File: src/rtl/multi_rate_divider.sv
// Base-tick prescaler + NUM_CH programmable enable dividers; toggle outputs built only with MULTI_RATE_DIVIDER_TOGGLE_EN.
// Latency: base_tick registered; ch_en one cycle after the base_tick it counts; all outputs registered.
// Backpressure: none; run=0 freezes counting, sync_clear restarts it, div_load reprograms a channel.
module multi_rate_divider #(
  parameter int CLK_FREQ_HZ = 50_000_000,
  parameter int BASE_HZ     = 1000,
  parameter int NUM_CH      = 4,
  parameter int DIV_W       = 16,
  parameter int DEFAULT_DIV = 1000
) (
  input  logic                    clock,
  input  logic                    reset_n,
  input  logic                    run,
  input  logic                    sync_clear,
  input  logic [NUM_CH*DIV_W-1:0] div_val,
  input  logic [NUM_CH-1:0]       div_load,
  output logic                    base_tick,
  output logic [NUM_CH-1:0]       ch_en,
  output logic [NUM_CH-1:0]       ch_toggle
);

  localparam int                PRESCALE = CLK_FREQ_HZ / BASE_HZ;
  localparam int                PW       = $clog2(PRESCALE);
  localparam logic [PW-1:0]     P_LAST   = PW'(PRESCALE - 1);
  localparam logic [DIV_W-1:0]  DIV_RST  = DIV_W'(DEFAULT_DIV);

  logic [PW-1:0] p_q, p_d;
  logic          tick_q, tick_d;

  always_comb begin
    p_d    = p_q;
    tick_d = 1'b0;
    if (sync_clear) begin
      p_d = '0;
    end else if (run) begin
      if (p_q == P_LAST) begin
        p_d    = '0;
        tick_d = 1'b1;
      end else begin
        p_d = p_q + PW'(1);
      end
    end
  end

  always_ff @(posedge clock or negedge reset_n) begin
    if (!reset_n) begin
      p_q    <= '0;
      tick_q <= 1'b0;
    end else begin
      p_q    <= p_d;
      tick_q <= tick_d;
    end
  end

  logic [DIV_W-1:0]  div_q [NUM_CH];
  logic [DIV_W-1:0]  div_d [NUM_CH];
  logic [DIV_W-1:0]  cnt_q [NUM_CH];
  logic [DIV_W-1:0]  cnt_d [NUM_CH];
  logic [NUM_CH-1:0] en_q, en_d;

  // A load (or clear) in the same cycle as a tick discards that tick for the channel.
  always_comb begin
    en_d = '0;
    for (int k = 0; k < NUM_CH; k++) begin
      div_d[k] = div_q[k];
      cnt_d[k] = cnt_q[k];
      if (div_load[k]) begin
        div_d[k] = div_val[k*DIV_W +: DIV_W];
      end
      if (sync_clear || div_load[k]) begin
        cnt_d[k] = '0;
      end else if (run && tick_q && (div_q[k] != '0)) begin
        if (cnt_q[k] == div_q[k] - DIV_W'(1)) begin
          cnt_d[k] = '0;
          en_d[k]  = 1'b1;
        end else begin
          cnt_d[k] = cnt_q[k] + DIV_W'(1);
        end
      end
    end
  end

  always_ff @(posedge clock or negedge reset_n) begin
    if (!reset_n) begin
      for (int k = 0; k < NUM_CH; k++) begin
        div_q[k] <= DIV_RST;
        cnt_q[k] <= '0;
      end
      en_q <= '0;
    end else begin
      div_q <= div_d;
      cnt_q <= cnt_d;
      en_q  <= en_d;
    end
  end

`ifdef MULTI_RATE_DIVIDER_TOGGLE_EN
  logic [NUM_CH-1:0] tog_q, tog_d;

  always_comb begin
    tog_d = sync_clear ? '0 : (tog_q ^ en_d);
  end

  always_ff @(posedge clock or negedge reset_n) begin
    if (!reset_n) begin
      tog_q <= '0;
    end else begin
      tog_q <= tog_d;
    end
  end

  assign ch_toggle = tog_q;
`else
  assign ch_toggle = '0;
`endif

  assign base_tick = tick_q;
  assign ch_en     = en_q;

endmodule

File: config.mk
export PLATFORM = ihp-sg13g2
export DESIGN_NAME = multi_rate_divider
export DESIGN_NICKNAME = d
export VERILOG_FILES = /design/src/rtl/multi_rate_divider.sv
export SDC_FILE = /design/constraint.sdc
export NUM_CORES = 1
export LEC_CHECK = 0
export ABC_AREA = 1
export CAP_MARGIN = 25
export CORE_MARGIN = 25
export CORE_UTILIZATION = 45
export CTS_CLUSTER_DIAMETER = 50
export DETAILED_ROUTE_END_ITERATION = 6
export DONT_BUFFER_PORTS = 1
export GPL_ROUTABILITY_DRIVEN = 0
export SLEW_MARGIN = 25
export SYNTH_ARGS = -nofsm -noshare
export SYNTH_HDL_FRONTEND = slang
export SYNTH_SLANG_ARGS = --single-unit
File: constraint.sdc
create_clock -name clock -period 3.1 [get_ports clock]
set_clock_uncertainty 0.15 [all_clocks]
set_input_delay 0.155 -clock clock [delete_from_list [all_inputs] [get_ports clock]]
set_output_delay 0.155 -clock clock [all_outputs]
set_load 0.02 [all_outputs]
==> results.py, run 1 <==
metrics = {
    "route": {
        "finalWirelength_um": 26700,
        "drc": 0,
        "via_per_inst": 5.62,
        "vias": 6939,
        "ant_nets": 0,
        "avgRoutedWirePerCell_um": 21.6,
        "dr.pass1.iters": 4,
        "drtIter0Drc": 298,
    },
    "yosys": {
        "synth-xor-area-share_pct": 9.15,
        "synthMuxAreaShare_pct": 1.06,
        "yosysTopAreaCellShare_pct": 47.0,
        "yosys.area.top_type": "dfrbpq_1",
        "synth-compound-area-share_pct": 5.93,
        "synth_area_leaders": "dfrbpq_1 (47%), nand2_1 (10%), xnor2_1 (7.9%)",
        "synth.distinct_cells": 33,
        "syn_area_per_cell_um2": 14.4,
        "ys_warn_count": 1,
        "synth_comb_area_leader": "simple AND/OR/NAND/NOR gates",
        "synthSimpleGateAreaFrac_pct": 30.9,
        "synthCells": 1076,
        "synth_area_mm2": 0.0155,
        "ys_ff_latch": 149,
        "seq_area_frac_synth_pct": 47.0,
    },
    "finish": {
        "final_util_pct": 55.6,
        "instances_no_fill": 1235,
        "final_nets": 1298,
        "area_delta_synth_final_pct": 20.3,
        "n_antenna_cell": 0,
        "fill_cells": 1830,
        "drive_gt1_share_pct": 8.34,
    },
    "die": {
        "ios": 81,
        "dieWidth_um": 236,
        "start_util_pct": 46.2,
        "tap_cells": 0,
        "die-area_mm2": 0.0556,
        "row_count": 48,
        "core_mm2": 0.0336,
        "die_y_um": 236,
    },
    "global_routing": {
        "grt_pass1_wl_um": 43900,
        "antenna_found_initial": 0,
        "grt-ovfl-total": 0,
        "grt_max_degree": 150,
        "grt_use_total_pct": 6.58,
        "grt_pass1_vias": 7282,
    },
    "setup_path": {
        "worst_setup_path_end_kind": "flip-flop",
        "crit_top_cell": "nor2_1",
        "cp.arrival_ns": 2.70,
        "critPathBufInv": 1,
        "crit_slowest_cell": "nand4_1",
        "required_ns": 3.20,
        "setup.worst_path.class": "flip-flop to flip-flop",
        "worstPathCellList": "nor2_1 > nand3_1 > nor2_2 > nand2_1 > nor2_1 > nand3_1 > nor2_2 > nand2_1 > nor2_1 > nand4_1 > nor2_1 > nor2_1 > nand2_1 > nor2_1 > nand3_1 > buf_1 > nand2_2 > a21oi_1",
        "critical_path.top_delay_family": "simple AND/OR/NAND/NOR gates",
        "slowest_delay_ns": 0.25,
        "worstPathMaxFanout": 8,
        "start_kind": "flip-flop",
    },
    "sta": {
        "tightest_slew_ns": 0.446,
        "max_freq_mhz": 385,
        "post-route-period-util_pct": 83.8,
        "hold_viol_final": 0,
        "finalSetupTns_ns": 0,
        "layout_setup_ws_ns": 0.501,
        "worst_hold_slack_ns": 0.0722,
        "setup_viol": 0,
        "relSlewSlack_pct": 82.2,
        "slew_violations": 0,
        "period_minus_slack_ns": 2.60,
        "drv_fanout": 2,
        "rsz0062_at_grt": "false",
    },
    "clock_tree": {
        "cts.repair.resized": 0,
        "path_clk_slew_ns": 0.03,
        "cts_buffer_depth": 3,
        "htree_levels": 5,
        "cts_tree": "built",
        "cts-root-buf": "buf_8",
        "post-cts-setup-buffer-count": 0,
        "numCtsBuffers": 49,
        "insertion_delay_ns": 0.38,
        "clock_sinks": 149,
    },
    "placed_design": {
        "place_ws_ns": 0.529,
        "place_hpwl_um": 17500,
        "port_buffers": 0,
        "placedCellCount": 1057,
    },
    "power": {
        "power.leakage_nw": 1060,
        "power_density_mw_per_mm2": 284,
        "ir_drop_uv": 4620,
    },
    "run_status": {
        "violations": "fanout limit",
        "status": "finished with violations",
    },
    "job": {
        "drv_cap": 0,
    },
    "worst_hold_path": {
        "min_path_type": "input pin to flip-flop",
    },
}
power by group:
group          total [W]  internal, W  switching [W]
sequential       0.00272      0.00267      0.0000447
clock            0.00223      0.00154       0.000685
combinational   0.000366     0.000187       0.000179
total            0.00531      0.00440       0.000908
cells in the mapped netlist (all sizes together):
library cell	instances
and3	3
xor2	13
nand4	25
nand3	74
xnor2	85
nor2b	23
inv	104
nand2	232
a21oi	56
nand2b	19
o21ai	43
nand3b	1
buf	34
tielo	1
mux2	9
and2	4
nor4	7
nor2	163
dfrbpq	149
a21o	1
nor3	30
worst paths after layout:
| check | startpoint | endpoint | slack (ns) | cells past startpoint |
|---|---|---|---|---|
| setup / recovery | div_q[49]$_DFFE_PN0P_ | cnt_q[63]$_DFFE_PN0P_ | 0.50 | 18 |
| max in group asynchronous | reset_n | cnt_q[46]$_DFFE_PN0P_ | 2.14 | 2 |
| min in group asynchronous | reset_n | div_q[6]$_DFFE_PN1P_ | 0.39 | 2 |
| hold reg to reg | p_q[2]$_DFFE_PN0P_ | p_q[2]$_DFFE_PN0P_ | 0.14 | 2 |
| hold / removal | div_val[19] | div_q[35]$_DFFE_PN1P_ | 0.07 | 2 |
| setup reg to reg | div_q[49]$_DFFE_PN0P_ | cnt_q[63]$_DFFE_PN0P_ | 0.50 | 18 |
placed cells by master (no fill, tap or decap), drive strengths merged:
master	instances
nor2	163
nand2b	19
xnor2	85
nor4	7
nand3b	1
nand3	74
inv	115
nor3	30
a21oi	56
nand2	232
nand4	25
dlygate4sd3	102
buf	77
and3	3
and2	4
mux2	9
dfrbpq	149
xor2	13
o21ai	43
tielo	4
nor2b	23
a21o	1
metal layers:
layer   global-route usage, %  wire (um)  up-vias
Metal5                      0         12        -
Metal4                      0        207        2
Metal3                   10.8      11900       52
Metal2                   16.0      14600     3033
Metal1                      -          -     3852
cell type report:
| cell class | instances | area [um2] | area share [%] |
|---|---|---|---|
| repair buffers | 130 | 1910 | 10.2 |
| clock inverters | 11 | 59.9 | 0.320 |
| inverters | 104 | 581 | 3.10 |
| flip-flops and latches | 149 | 7300 | 39.0 |
| clock buffers | 49 | 1500 | 8.04 |
| tie cells | 4 | 29.0 | 0.155 |
| multi-input cells | 788 | 7320 | 39.1 |
state kept, by name (all words and copies together) (netlist names):
register	cells
base_tick	1
ch_en	4
cnt_q	64
div_q	64
p_q	16
repair_timing:
| action | in CTS | in global routing |
|---|---|---|
| hold endpoints to repair | 265 | 150 |
| hold buffers | 100 | 3 |
| setup endpoints to repair | 0 | 0 |
metrics by stage:
step	cell area [um2]	total power, W
after CTS	18500	0.00531
after global placement	15300	0.00296
after detailed placement	15300	0.00296
final	18700	0.00531
after floorplan	15600	0.00294
after global routing	18700	0.00549
cells by family (layout without fill, tap and decap cells):
family	Yosys count	in the layout
simple gates	581	581
flops	149	149
buf+inv	138	294
compound gates	100	100
xor+xnor	98	98
mux	9	9
other cells	1	4
worst reg2reg max path: stages, from the launching register on:
cell and delay [ns]:
dfrbpq_1 0.20, nor2_1 0.14, nand3_1 0.16, nor2_2 0.11
nand2_1 0.08, nor2_1 0.09, nand3_1 0.17, nor2_2 0.12
nand2_1 0.09, nor2_1 0.11, nand4_1 0.25, nor2_1 0.10
nor2_1 0.08, nand2_1 0.05, nor2_1 0.04, nand3_1 0.09
buf_1 0.19, nand2_2 0.16, a21oi_1 0.09
(Power assumes the default switching activity.)
==> run 2, diff against run 1 <==
clock period = 2.3 ns   (was 3.1 ns; I/O delays follow)
==> run 2 against run 1 <==
Against the previous run: the run still ends with fanout limit unresolved; via count grew 3.1%; die area did not move; clock power rose by 35%; critical path depth is 2 lower; final cell count rose by 4.9%.
==> results.py, run 2 (same netlist as run 1, synthesis figures left out) <==
metrics = {
    "run_status": {
        "status": "finished with violations",
        "violations": "fanout limit",
    },
    "sta": {
        "slew_violations": 0,
        "setup_viol": 0,
        "period_minus_slack_ns": 2.19,
        "hold_viol_final": 0,
        "layout_setup_ws_ns": 0.107,
        "tightest_slew_ns": 0.379,
        "max_freq_mhz": 456,
        "rsz0062_at_grt": "true",
        "relSlewSlack_pct": 84.9,
        "drv_fanout": 4,
        "post-route-period-util_pct": 95.4,
    },
    "finish": {
        "reg_top3": "cnt_q: 64 flops, div_q: 64 flops, p_q: 16 flops",
        "multi_input_area_mm2": 0.00743,
        "final_nets": 1359,
        "drive_gt1_share_pct": 12.2,
        "instances_no_fill": 1296,
        "fill_cells": 1807,
        "area_delta_synth_final_pct": 24.6,
        "final_area_mm2": 0.0194,
        "layout_commonest_cell": "nand2_1",
        "seq_area_mm2": 0.00731,
        "n_antenna_cell": 0,
        "final_cell_mix": "nand2_1 (211), dfrbpq_1 (141), nor2_1 (129)",
    },
    "setup_path": {
        "required_ns": 2.40,
        "setup.worst_path.class": "flip-flop to flip-flop",
        "worstPathMaxFanout": 7,
        "worst_setup_path_end_kind": "flip-flop",
        "cp.arrival_ns": 2.29,
        "start_kind": "flip-flop",
    },
    "worst_hold_path": {
        "min_path_type": "input pin to flip-flop",
    },
    "clock_tree": {
        "cts-root-buf": "buf_8",
        "numCtsBuffers": 49,
        "cts_buffer_depth": 3,
        "cts_tree": "built",
        "htree_levels": 5,
        "insertion_delay_ns": 0.37,
        "clock_sinks": 149,
        "path_clk_slew_ns": 0.03,
    },
    "power": {
        "power.leakage_nw": 1020,
        "power_density_mw_per_mm2": 372,
        "ir_drop_uv": 10800,
    },
    "die": {
        "core_mm2": 0.0336,
        "tap_cells": 0,
        "ios": 81,
        "dieWidth_um": 236,
        "row_count": 48,
        "die-area_mm2": 0.0556,
        "die_y_um": 236,
        "start_util_pct": 46.2,
    },
    "placed_design": {
        "placed_area_mm2": 0.0154,
        "place_hpwl_um": 17400,
        "port_buffers": 0,
        "place_ws_ns": -0.103,
        "placedCellCount": 1068,
    },
    "route": {
        "dr.pass1.iters": 4,
        "drc": 0,
        "vias": 7151,
        "drtIter0Drc": 317,
        "avgRoutedWirePerCell_um": 21.5,
        "ant_nets": 0,
        "via_per_inst": 5.52,
        "finalWirelength_um": 27800,
    },
    "global_routing": {
        "grt_max_degree": 150,
        "grt_use_total_pct": 6.44,
        "grt-ovfl-total": 0,
        "grt_pass1_vias": 7193,
        "grt_pass1_wl_um": 43000,
        "antenna_found_initial": 0,
    },
    "job": {
        "drv_cap": 0,
    },
}
-- run 2: cell type report --
cell class              instances  area share, %
tie cells                       4          0.150
inverters                     104           3.00
clock inverters                11          0.309
repair buffers                191           12.6
clock buffers                  49           7.77
flip-flops and latches        149           37.8
multi-input cells             788           38.4
-- run 2: power by group --
| group | switching [W] | internal, W |
|---|---|---|
| combinational | 0.000259 | 0.000275 |
| clock | 0.000933 | 0.00208 |
| sequential | 0.0000597 | 0.00361 |
-- run 2: critical path: stages, from the launching register on --
cell	delay, ns
dfrbpq_2	0.19
nor2_2	0.09
nand4_1	0.20
nor3_2	0.16
nand4_1	0.20
nor3_2	0.15
nand3_1	0.16
nor2_2	0.09
nand2_2	0.09
buf_1	0.08
nand3_1	0.04
nand2_2	0.05
nand3_1	0.07
buf_2	0.13
buf_1	0.09
nand4_1	0.08
nand2_1	0.05
-- run 2: worst paths after layout --
check                      cells after the start                    end  slack [ns]                  start
max in group asynchronous                      4   div_q[0]$_DFFE_PN0P_        1.39                reset_n
min reg2reg                                    2     p_q[2]$_DFFE_PN0P_        0.14     p_q[2]$_DFFE_PN0P_
min                                            2   div_q[7]$_DFFE_PN1P_        0.03            div_val[55]
max reg2reg                                   16  cnt_q[39]$_DFFE_PN0P_        0.11  div_q[32]$_DFFE_PN0P_
min in group asynchronous                      2  cnt_q[42]$_DFFE_PN0P_        0.31                reset_n
max                                           16  cnt_q[39]$_DFFE_PN0P_        0.11  div_q[32]$_DFFE_PN0P_
-- run 2: per-layer routing --
| metal | track usage (%) | routed length (um) | vias up |
|---|---|---|---|
| Metal4 | 0 | 256 | 4 |
| Metal1 | - | - | 3990 |
| Metal2 | 15.6 | 15400 | 3096 |
| Metal3 | 10.6 | 12100 | 61 |
| Metal5 | 0 | 8 | - |
-- run 2: timing repair --
| item | in CTS | in global routing |
|---|---|---|
| setup buffers | 2 | 55 |
| hold buffers | 89 | 5 |
| setup endpoints to repair | 16 | 67 |
| pin swaps | 1 | 36 |
| endpoints found under the hold margin | 281 | 90 |
| resized for setup | 2 | 57 |
-- run 2: metrics by stage --
stage                     TNS [ns]  power [W]  util [%]  hold WS (ns)
after floorplan                  0    0.00397         -        0.0371
after global placement    -0.00152    0.00399      45.8        0.0386
after detailed placement    -0.752    0.00400      45.8        0.0393
after CTS                        0    0.00715      54.8        -0.247
after global routing         -1.73    0.00746      57.6       0.00554
final                            0    0.00721      57.6        0.0343
==> run 3, diff against run 2 <==
PLACE_DENSITY = 0.7   (was default)
SLEW_MARGIN = 10   (was 25)
==> run 3 against run 2 <==
Against the previous run: the flow still finishes with violations (fanout limit); power shrank 0.33%; first-iteration DRC count rose by 0.32%; worst hold slack got worse by 0.0021 ns; count of clock-buffer cells in the layout unchanged; utilization fell by 0.15 points; sequential share of layout area increased by 0.099 points; final cell count shrank 0.69%; non-clock buffer count down 9; register-to-register slack worse by 0.02 ns; setup slack worse by 0.024 ns; largest power group unchanged.
==> results.py, run 3 (same netlist as run 1, synthesis figures left out) <==
metrics = {
    "run_status": {
        "status": "finished with violations",
        "violations": "fanout limit",
    },
    "setup_path": {
        "worstReg2RegStart": "div_q[0]$_DFFE_PN0P_",
        "reg2reg_depth": 13,
        "crit_slowest_cell": "dfrbpq_2",
        "worstPathCellList": "nor2_2 > nand4_1 > nor3_2 > nand4_1 > nor3_2 > nand4_1 > buf_2 > o21ai_1 > nand2_2 > buf_1 > nand2b_1 > xnor2_1 > nor2_2",
        "cp.arrival_ns": 2.32,
        "start_kind": "flip-flop",
        "regToRegSetupSlack_ns": 0.08,
        "slowest_delay_ns": 0.21,
        "critical_path.top_delay_family": "simple AND/OR/NAND/NOR gates",
        "worst_setup_path_end_kind": "flip-flop",
        "setup.worst_path.class": "flip-flop to flip-flop",
        "reg2reg_to": "cnt_q[7]$_DFFE_PN0P_",
        "required_ns": 2.40,
        "crit_top_cell": "nand4_1",
        "worstPathMaxFanout": 8,
        "critPathBufInv": 2,
    },
    "power": {
        "p_sw_share_pct": 17.1,
        "internal_power_w": 0.00596,
        "clkPwrFrac_pct": 41.5,
        "pwr-share-comb_pct": 7.5,
        "power.leakage_nw": 1030,
        "p_sw_w": 0.00123,
        "power_density_mw_per_mm2": 372,
        "ir_drop_uv": 7460,
        "seqPwrFrac_pct": 51.1,
    },
    "global_routing": {
        "grt_max_degree": 150,
        "grt_pass1_wl_um": 43500,
        "antenna_found_initial": 0,
        "grt_pass1_vias": 7190,
        "grt_use_total_pct": 6.48,
        "grt-ovfl-total": 0,
    },
    "sta": {
        "max_freq_mhz": 451,
        "setup_viol": 0,
        "slew_violations": 0,
        "period_minus_slack_ns": 2.22,
        "relSlewSlack_pct": 85.5,
        "hold_viol_final": 0,
        "tightest_slew_ns": 0.363,
        "drv_fanout": 4,
        "post-route-period-util_pct": 96.4,
        "rsz0062_at_grt": "true",
    },
    "job": {
        "drv_cap": 0,
    },
    "worst_hold_path": {
        "hold_depth": 2,
        "min_path_type": "input pin to flip-flop",
        "min_from": "div_val[6]",
        "hold-path-endpoint": "div_q[54]$_DFFE_PN1P_",
    },
    "finish": {
        "reg_top3": "cnt_q: 64 flops, div_q: 64 flops, p_q: 16 flops",
        "drive_gt1_share_pct": 12.2,
        "layout_commonest_cell": "nand2_1",
        "n_antenna_cell": 0,
        "final_cell_mix": "nand2_1 (212), dfrbpq_1 (141), nor2_1 (129)",
        "final_area_mm2": 0.0193,
        "final_util_pct": 57.5,
        "final_nets": 1350,
        "area_delta_synth_final_pct": 24.3,
    },
    "die": {
        "start_util_pct": 46.2,
        "tap_cells": 0,
        "ios": 81,
        "row_count": 48,
        "die_y_um": 236,
        "die-area_mm2": 0.0556,
        "dieWidth_um": 236,
        "core_mm2": 0.0336,
    },
    "clock_tree": {
        "path_clk_slew_ns": 0.03,
        "numCtsBuffers": 49,
        "cts_buffer_depth": 3,
        "insertion_delay_ns": 0.37,
        "htree_levels": 5,
        "clock_sinks": 149,
        "cts-root-buf": "buf_8",
        "cts_tree": "built",
    },
    "route": {
        "via_per_inst": 5.61,
        "wl_metal3_um": 12000,
        "ant_nets": 0,
        "drc": 0,
        "drtIter0Drc": 318,
        "metal2_length_um": 15500,
        "vias": 7215,
        "dr.pass1.iters": 4,
        "avgRoutedWirePerCell_um": 21.7,
        "finalWirelength_um": 28000,
        "dr_wl_metal4_um": 479,
    },
    "placed_design": {
        "place_hpwl_um": 17600,
        "port_buffers": 0,
        "placed_area_mm2": 0.0155,
    },
}
==> run 3: how the worst max path moves through the flow <==
stage                                startpoint               endpoint  slack (ns)  cells after the start
after global routing      div_q[32]$_DFFE_PN0P_     ch_en[1]$_DFF_PN0_       -0.10                     16
after detailed placement   div_q[1]$_DFFE_PN0P_   cnt_q[9]$_DFFE_PN0P_        0.06                     13
after CTS                 div_q[48]$_DFFE_PN0P_  cnt_q[54]$_DFFE_PN0P_       0.006                     19
final                      div_q[0]$_DFFE_PN0P_   cnt_q[7]$_DFFE_PN0P_        0.08                     13
after floorplan           div_q[16]$_DFFE_PN0P_  cnt_q[23]$_DFFE_PN0P_        0.28                     13
after global placement     div_q[1]$_DFFE_PN0P_  cnt_q[15]$_DFFE_PN0P_        0.07                     16
==> run 3: power by group through the flow <==
stage                     sequential [W]  combinational (W)  clock (W)
after floorplan                  0.00368           0.000290          0
after global placement           0.00369           0.000311          0
after detailed placement         0.00369           0.000321          0
after CTS                        0.00366           0.000451    0.00301
after global routing             0.00368           0.000595    0.00315
final                            0.00367           0.000537    0.00298
==> run 3: worst register-to-register path: cells and delay by family (launching register included) <==
family,cells,stage delay (ns)
buf+inv,2,0.29
compound gates,1,0.17
simple gates,9,1.19
xor+xnor,1,0.11
flops,1,0.21
==> run 3: layer usage <==
metal	up-vias	track usage (%)	share of wire, %
Metal1	3968	-	-
Metal2	3160	16.0	55
Metal3	85	10.5	43
Metal4	2	0	1.7
Metal5	-	0	0.018
==> run 3: per-stage QoR <==
stage	cells	TNS [ns]	total power (W)	hold slack (ns)	setup slack, ns
floorplan	1079	0	0.00397	0.0371	0.279
global placement	1073	0	0.00400	0.0384	0.0734
detailed placement	1073	0	0.00401	0.0399	0.0557
CTS	1224	0	0.00712	-0.259	0.00609
global route	1287	-2.97	0.00743	0.00374	-0.104
finish	1287	0	0.00719	0.0322	0.0822
==> run 3: repair_timing <==
item,in CTS,in global routing
setup buffers,0,43
resized for setup,0,52
setup endpoints to repair,0,67
hold buffers,91,4
endpoints found under the hold margin,265,73
==> run 3: area by class of cell <==
type,count,area (um2)
clock buffer,49,1500
tie,4,29.0
multi-input combinational,788,7430
clock inverter,11,59.9
timing repair buffer,182,2400
sequential,149,7310
fill,1764,14300
inverter,104,582
